--- config.mk ---
export PLATFORM = asap7
export DESIGN_NAME = mem_pattern_gen
export DESIGN_NICKNAME = d
export VERILOG_FILES = /design/src/rtl/mem_traffic_pkg.sv /design/src/rtl/mem_pattern_gen.sv
export SDC_FILE = /design/constraint.sdc
export NUM_CORES = 1
export LEC_CHECK = 0
export ABC_AREA = 1
export BUFFER_PORTS_ARGS = -buffer_cell BUFx4_ASAP7_75t_R
export CAP_MARGIN = 25
export CORE_MARGIN = 1
export CORE_UTILIZATION = 26
export CORNER = WC
export DETAILED_ROUTE_END_ITERATION = 10
export PLACE_DENSITY = 0.81
export SLEW_MARGIN = 20
export SYNTH_ARGS = -nofsm -noshare
export SYNTH_HDL_FRONTEND = slang
export SYNTH_SLANG_ARGS = --single-unit
--- constraint.sdc ---
# times in ps, capacitances in fF
create_clock -name vclk -period 90
set_input_delay 9 -clock vclk [all_inputs]
set_output_delay 9 -clock vclk [all_outputs]
set_load 1 [all_outputs]
--- src/rtl/mem_traffic_pkg.sv ---
// Shared types and the pattern formula for the memory write/readback traffic checker.
package mem_traffic_pkg;

  typedef enum logic [2:0] {
    ST_IDLE   = 3'd0,
    ST_WR_REQ = 3'd1,
    ST_WR_GAP = 3'd2,
    ST_RD_REQ = 3'd3,
    ST_RD_GAP = 3'd4,
    ST_DONE   = 3'd5
  } state_t;

  localparam logic [7:0] PAT_LANE = 8'hA5;

  // One 32-bit lane of the test pattern; varies with pass, word index and lane.
  function automatic logic [31:0] pattern_lane(input logic [31:0] seed,
                                               input logic [7:0]  pass,
                                               input logic [7:0]  idx,
                                               input logic [7:0]  lane);
    return seed ^ {pass, idx, lane, PAT_LANE};
  endfunction

endpackage

--- src/rtl/mem_pattern_gen.sv ---
// Combinational pattern word generator, shared by the write data path and the read compare.
module mem_pattern_gen
  import mem_traffic_pkg::*;
#(
  parameter int DATA_W = 256
) (
  input  logic [7:0]        idx,
  input  logic [7:0]        pass,
  input  logic [31:0]       seed,
  output logic [DATA_W-1:0] word
);

  for (genvar k = 0; k < DATA_W / 32; k++) begin : g_lane
    assign word[k*32 +: 32] = pattern_lane(seed, pass, idx, 8'(k));
  end

endmodule

==> results of run 1 <==
[cells in the mapped netlist]
cell type / instances
INVx1: 7
BUFx2: 233
XOR2x1: 16
[per-layer routing]
| layer | share of wire (%) | up-vias |
|---|---|---|
| M3 | 44 | 235 |
| M7 | 0 | - |
| M6 | 1.5 | 2 |
| M4 | 17 | 152 |
| M5 | 14 | 50 |
| M1 | - | 559 |
| M2 | 24 | 678 |
[final timing paths]
| path | to | slack [ps] | startpoint | depth (start not counted) |
|---|---|---|---|---|
| worst max-delay path | word[49] | -73 | seed[17] | 4 |
| worst min-delay path | word[4] | 18 | seed[4] | 0 |
[power groups by stage]
stage,registers (mW),clock network (mW),logic [mW]
floorplan,0,0,0.275
global placement,0,0,0.425
detailed placement,0,0,0.429
CTS,0,0,0.604
global route,0,0,0.708
finish,0,0,0.684
[critical path, cell delays in order]
cell and delay, ps:
BUFx12f 17, XOR2x1 58, BUFx6f 44, BUFx4f 25
[cell type report]
| type | count | area [sq um] |
|---|---|---|
| Inverter | 7 | 0.758 |
| Tap cell | 64 | 1.87 |
| Fill cell | 298 | 31.9 |
| Timing Repair Buffer | 261 | 38.3 |
| Multi-Input combinational cell | 16 | 2.80 |
[kinds of logic after synthesis]
family                 count (synthesis)  synth area share (%)
buffers and inverters                240                  86.1
XOR/XNOR                              16                  13.9
[what timing repair did]
item	CTS	global route
gates resized for setup	332	92
setup endpoints to repair	184	165
setup buffers	25	13
pin swaps	16	13
[through the flow]
stage / util [%] / TNS (ps)
finish: 57.9 / -7042
global route: 57.9 / -7482
CTS: 52.9 / -6860
detailed placement: 37.0 / -10534
global placement: 37.0 / -10193
floorplan: - / -2282
==> flow_metrics.py, run 1 <==
metrics = {
    "floorplanning": {
        "num_rows": 32,
        "io_pins": 304,
        "dieArea_sq_um": 116,
        "core_sq_um": 75.6,
        "fp.dieW_microns": 10.8,
        "die_h_microns": 10.8,
        "floorplan.initialDensity_pct": 26.6,
    },
    "detailed_routing": {
        "detail-route-antenna-nets": 0,
        "vias_per_cell": 4.82,
        "drt_iter0_markers": 3,
        "drc_errors": 0,
        "vias": 1676,
        "m4_length_microns": 124,
        "drt-m2-wl_microns": 170,
        "route.m3.wl_microns": 314,
        "dr.pass1.iters": 2,
        "wl_per_cell_microns": 2.07,
        "wl_microns": 721,
    },
    "sta": {
        "timing.fmax_mhz": 6150,
        "layout_setup_ws_ps": -72.6,
        "rsz0062_at_grt": "yes",
        "relSlewSlack_pct": 71.4,
        "period_share_pct": 181,
        "hold_violations": 0,
        "final-setup-viol-count": 128,
        "timing.hold.ws_ps": 18.1,
        "fin_crit_ps": 163,
        "drv_slew": 0,
        "worstMarginPinSlew_ps": 91.5,
    },
    "synthesis": {
        "syn_area_per_cell_sq_um": 0.0785,
        "ys_top_cells_by_area": "BUFx2, XOR2x1, INVx1",
        "synth_cell_types": 3,
        "syn_nets": 304,
        "synth.largest_area_cell": "BUFx2",
        "synth_top_area_share_pct": 84.5,
        "yosysWarnings": 1,
        "syn_area_sq_um": 20.1,
        "synthCells": 256,
        "ys_seq_area_share_pct": 0,
    },
    "pwr": {
        "switching_share_pct": 28.9,
        "power_switching_uw": 198,
        "combPwrFrac_pct": 100.0,
        "ir_worst_vdd_mv": 3.43,
        "leakagePower_nw": 771,
        "internal-power_uw": 486,
        "pwr-share-clk_pct": 0,
        "p_total_uw": 684,
        "seq_power_share_pct": 0,
        "power.density_nw_per_um2": 15600,
    },
    "global_route": {
        "busiest_layer": "M3",
        "m3_usage_pct": 12.7,
        "grt_use_m4_pct": 5.42,
        "grt_pass1_vias": 1808,
        "grt_use_total_pct": 6.36,
        "gr-usage-m2_pct": 9.09,
        "grt_pass1_wl_microns": 942,
        "gr-total-overflow": 0,
        "grt_max_degree": 9,
    },
    "layout": {
        "mostFrequentLayoutCell": "BUFx6f",
        "n_sequential_cell": 0,
        "nNetsFinal": 334,
        "drive_gt1_share_pct": 94.4,
        "diodes": 0,
        "final_area_sq_um": 43.7,
        "n_clock_buffer": 0,
        "layoutNonFillerInstCount": 348,
        "syn_to_final_growth_pct": 118,
        "regArea_sq_um": 0,
        "final_cell_mix": "BUFx6f, BUFx4f, BUFx12f",
    },
    "status": {
        "violations": "negative setup slack",
        "status": "finished, violations left",
    },
    "placed_design": {
        "numPortBuffers": 223,
        "dp.cells": 311,
        "dpl_worst_slack_ps": -75.5,
        "place_hpwl_microns": 510,
        "dpl_cell_area_sq_um": 27.9,
        "place_congestion": 0.559,
    },
    "hold_path": {
        "hold_class": "primary input to primary output",
    },
    "clocking": {
        "cts_hold_buf": 0,
    },
    "critical_path": {
        "cp_max_fo": 6,
        "crit_type": "primary input to primary output",
        "startpoint_type": "primary input",
        "cp.arrival_ps": 154,
        "crit_required_ps": 81,
        "critPathCaptureType": "primary output",
    },
    "job": {
        "cap_violations": 0,
    },
}
No activity file was read; power rests on OpenSTA's default activity.
==> run 2, diff against run 1 <==
- CORE_UTILIZATION: 26 -> 29
- PLACE_DENSITY: 0.81 -> 0.85
- clock period: 90 -> 170 ps (I/O delays scaled with it)
==> flow_metrics.py, run 2 (synthesis results as in run 1) <==
metrics = {
    "layout": {
        "syn_to_final_growth_pct": 74.8,
        "n_clock_buffer": 0,
        "final_cell_mix": "BUFx6f, BUFx4, BUFx12f",
        "diodes": 0,
        "fillers": 256,
        "mostFrequentLayoutCell": "BUFx6f",
        "layoutNonFillerInstCount": 306,
        "multiInputGateArea_sq_um": 2.61,
        "drive_gt1_share_pct": 96.7,
        "nNetsFinal": 296,
        "n_sequential_cell": 0,
        "regArea_sq_um": 0,
    },
    "sta": {
        "timing.hold.ws_ps": 34.1,
        "layout_setup_ws_ps": -5.25,
        "drv_slew": 0,
        "relSlewSlack_pct": 73.8,
        "rsz0062_at_grt": "yes",
        "setup_tns_ps": -359,
        "worstMarginPinSlew_ps": 83.9,
        "hold_violations": 0,
        "fin_crit_ps": 175,
        "timing.fmax_mhz": 5710,
        "period_share_pct": 103,
        "final-setup-viol-count": 128,
    },
    "detailed_routing": {
        "route.m3.wl_microns": 242,
        "drc_errors": 0,
        "detail-route-antenna-nets": 0,
        "vias_per_cell": 4.95,
        "wl_microns": 628,
        "top_layer": "M6",
        "m4_length_microns": 143,
        "drt_iter0_markers": 9,
        "vias": 1514,
        "drt-m2-wl_microns": 150,
        "wl_per_cell_microns": 2.05,
        "dr.pass1.iters": 2,
    },
    "floorplanning": {
        "dieArea_sq_um": 107,
        "num_rows": 30,
        "floorplan.initialDensity_pct": 30.0,
        "core_sq_um": 66.9,
        "fp.dieW_microns": 10.3,
        "die_h_microns": 10.3,
        "io_pins": 304,
    },
    "placed_design": {
        "place_hpwl_microns": 521,
        "numPortBuffers": 223,
        "place_congestion": 0.582,
        "dp.cells": 306,
        "dpl_worst_slack_ps": -9.06,
    },
    "pwr": {
        "combPwrFrac_pct": 100.0,
        "seq_power_share_pct": 0,
        "internal-power_uw": 211,
        "ir_worst_vdd_mv": 1.34,
        "power.density_nw_per_um2": 8530,
        "power_switching_uw": 88.3,
        "pwr-share-clk_pct": 0,
        "switching_share_pct": 29.5,
        "leakagePower_nw": 599,
    },
    "critical_path": {
        "crit_required_ps": 153,
        "crit_chain": "BUFx12f -> XOR2x2 -> BUFx6f",
        "startpoint_type": "primary input",
        "crit_type": "primary input to primary output",
        "critPathCaptureType": "primary output",
        "slowest_delay_ps": 79,
        "cp.arrival_ps": 158,
        "cp_max_fo": 8,
        "critPathSlowestCell": "XOR2x2",
    },
    "global_route": {
        "grt_max_degree": 9,
        "grt_use_total_pct": 5.65,
        "gr-total-overflow": 0,
        "grt_pass1_wl_microns": 803,
        "grt_pass1_vias": 1506,
    },
    "job": {
        "cap_violations": 0,
    },
    "status": {
        "violations": "negative setup slack",
        "status": "finished, violations left",
    },
    "clocking": {
        "cts_hold_buf": 0,
        "cts_setup_buffers": 0,
    },
    "hold_path": {
        "hold_class": "primary input to primary output",
    },
}
[run 2: cell types whose count changed in the layout (fill, tap and decap cells not counted)]
cell     delta
INVx6       -4
INVx5       -2
BUFx6f     -28
BUFx4f     -40
XOR2x1     -13
BUFx12f    -16
INVx4       -1
INVx2       +2
BUFx4      +72
BUFx3      -26
INVx1       +5
XOR2x2     +13
[run 2: worst paths after layout]
check | start | endpoint | cells past startpoint
worst min-delay path | seed[11] | word[171] | 0
worst max-delay path | seed[30] | word[94] | 3
[run 2: area by class of cell]
| type | instances | share of cell area [%] |
|---|---|---|
| repair buffers | 223 | 86.6 |
| inverters | 7 | 0.955 |
| well taps | 60 | 4.98 |
| multi-input cells | 16 | 7.43 |
[run 2: repair_timing]
| item | CTS | global route |
|---|---|---|
| gates resized for setup | 4 | 288 |
| pin swaps | 6 | 14 |
| gates cloned | 0 | 0 |
| setup endpoints to repair | 128 | 137 |
[run 2: routing by layer]
metal | track usage [%] | up-vias
M7 | 0 | -
M6 | 1.03 | 0
M5 | 3.82 | 47
M4 | 5.31 | 150
M3 | 10.1 | 257
M2 | 8.41 | 558
M1 | - | 502
[run 2: critical path: cells and delay by family]
| family | cells | cell delay, ps |
|---|---|---|
| XOR/XNOR | 1 | 79 |
| buffers and inverters | 2 | 60 |
[run 2: power by group through the flow]
stage | sequential, mW | combinational, mW | clock [mW]
after global placement | 0 | 0.224 | 0
after CTS | 0 | 0.228 | 0
after detailed placement | 0 | 0.227 | 0
after global routing | 0 | 0.310 | 0
after floorplan | 0 | 0.146 | 0
final | 0 | 0.299 | 0
[run 2: through the flow]
step / util (%) / instance area [sq um] / total power [mW]
2_1_floorplan: - / 20.1 / 0.146
3_3_place_gp: 41.3 / 27.6 / 0.224
3_5_place_dp: 41.3 / 27.6 / 0.227
4_1_cts: 41.4 / 27.7 / 0.228
5_1_grt: 52.5 / 35.1 / 0.310
6_report: 52.5 / 35.1 / 0.299
==> run 3, diff against run 2 <==
- PLACE_DENSITY: 0.85 -> not set
- PLACE_DENSITY_LB_ADDON: not set -> 0.08
==> flow_metrics.py, run 3 (synthesis results as in run 1) <==
metrics = {
    "critical_path": {
        "cp_max_fo": 8,
        "critPathCaptureType": "primary output",
        "crit_chain": "BUFx12f -> XOR2x2 -> BUFx6f",
        "cp.buffers_inverters": 2,
        "crit_required_ps": 153,
        "slowest_delay_ps": 79,
        "critPathSlowestCell": "XOR2x2",
        "crit_family": "XOR/XNOR gates",
        "startpoint_type": "primary input",
        "crit_type": "primary input to primary output",
        "cp.arrival_ps": 160,
    },
    "sta": {
        "final-setup-viol-count": 128,
        "fin_crit_ps": 177,
        "rsz0062_at_grt": "yes",
        "period_share_pct": 104,
        "layout_setup_ws_ps": -6.52,
        "worstMarginPinSlew_ps": 86.1,
        "drv_slew": 0,
        "relSlewSlack_pct": 73.1,
        "timing.fmax_mhz": 5660,
        "hold_violations": 0,
    },
    "job": {
        "cap_violations": 0,
    },
    "global_route": {
        "gr-total-overflow": 0,
        "grt_pass1_vias": 1474,
        "grt_pass1_wl_microns": 852,
        "grt_use_total_pct": 6.17,
        "grt_max_degree": 9,
    },
    "layout": {
        "drive_gt1_share_pct": 95.9,
        "diodes": 0,
        "syn_to_final_growth_pct": 72.1,
        "mostFrequentLayoutCell": "BUFx6f",
        "final_area_sq_um": 34.6,
        "n_sequential_cell": 0,
        "n_clock_buffer": 0,
        "nNetsFinal": 296,
        "regArea_sq_um": 0,
        "final_cell_mix": "BUFx6f, BUFx4, BUFx12f",
    },
    "pwr": {
        "power.density_nw_per_um2": 8480,
        "ir_worst_vdd_mv": 1.23,
        "leakagePower_nw": 583,
    },
    "placed_design": {
        "numPortBuffers": 223,
        "place_congestion": 0.534,
        "dpl_worst_slack_ps": -13.5,
        "place_hpwl_microns": 566,
        "dpl_cell_area_sq_um": 27.6,
    },
    "status": {
        "violations": "negative setup slack",
        "status": "finished, violations left",
    },
    "clocking": {
        "cts_hold_buf": 0,
    },
    "floorplanning": {
        "floorplan.initialDensity_pct": 30.0,
        "num_rows": 30,
        "die_h_microns": 10.3,
        "dieArea_sq_um": 107,
        "fp.dieW_microns": 10.3,
        "io_pins": 304,
        "core_sq_um": 66.9,
    },
    "hold_path": {
        "hold_class": "primary input to primary output",
    },
    "detailed_routing": {
        "detail-route-antenna-nets": 0,
        "wl_per_cell_microns": 2.09,
        "wl_microns": 639,
        "drc_errors": 0,
        "dr.pass1.iters": 1,
        "drt_iter0_markers": 0,
        "vias": 1561,
        "vias_per_cell": 5.10,
    },
}
[run 3: changes by cell type in the layout (fill, tap and decap cells not counted)]
cell / delta
BUFx4: +10
XOR2x2: -1
INVx2: -1
XOR2x1: +1
BUFx6f: -9
INVx1: +1
BUFx12f: -1
[run 3: cell type report]
cell class	count	area [sq um]
Fill cell	319	32.4
Inverter	7	0.321
Multi-Input combinational cell	16	2.62
Tap cell	60	1.75
Timing Repair Buffer	223	29.9
[run 3: report_power, final]
group / switching [mW] / leakage, nW / internal [mW] / total [mW]
Clock: 0 / 0 / 0 / 0
Sequential: 0 / 0 / 0 / 0
Combinational: 0.0866 / 583 / 0.206 / 0.293
[run 3: final timing paths]
check | start | endpoint | slack [ps] | depth (start not counted)
max | pass[5] | word[61] | -7 | 3
min | seed[4] | word[68] | 34 | 0
[run 3: metrics by stage]
step | power (mW) | setup TNS [ps] | instances | hold slack [ps] | utilization [%]
floorplan | 0.146 | 0 | 256 | 46.9 | -
global placement | 0.229 | -754 | 306 | 34.1 | 41.3
detailed placement | 0.227 | -780 | 306 | 34.1 | 41.3
CTS | 0.234 | -845 | 306 | 34.1 | 42.1
global route | 0.304 | -943 | 306 | 34.1 | 51.7
finish | 0.293 | -411 | 306 | 34.1 | 51.7
[run 3: what timing repair did]
action | CTS | global route
pin swaps | 5 | 13
gates resized for setup | 25 | 244
setup buffers | 0 | 0
endpoints found under the setup margin | 128 | 133
[run 3: routing by layer]
metal | up-vias | GRT usage (%) | wire length, microns
M7 | - | 0 | 0
M6 | 4 | 1.15 | 10
M5 | 32 | 6.81 | 116
M4 | 196 | 5.65 | 113
M3 | 247 | 9.93 | 250
M2 | 581 | 8.29 | 147
M1 | 501 | - | -
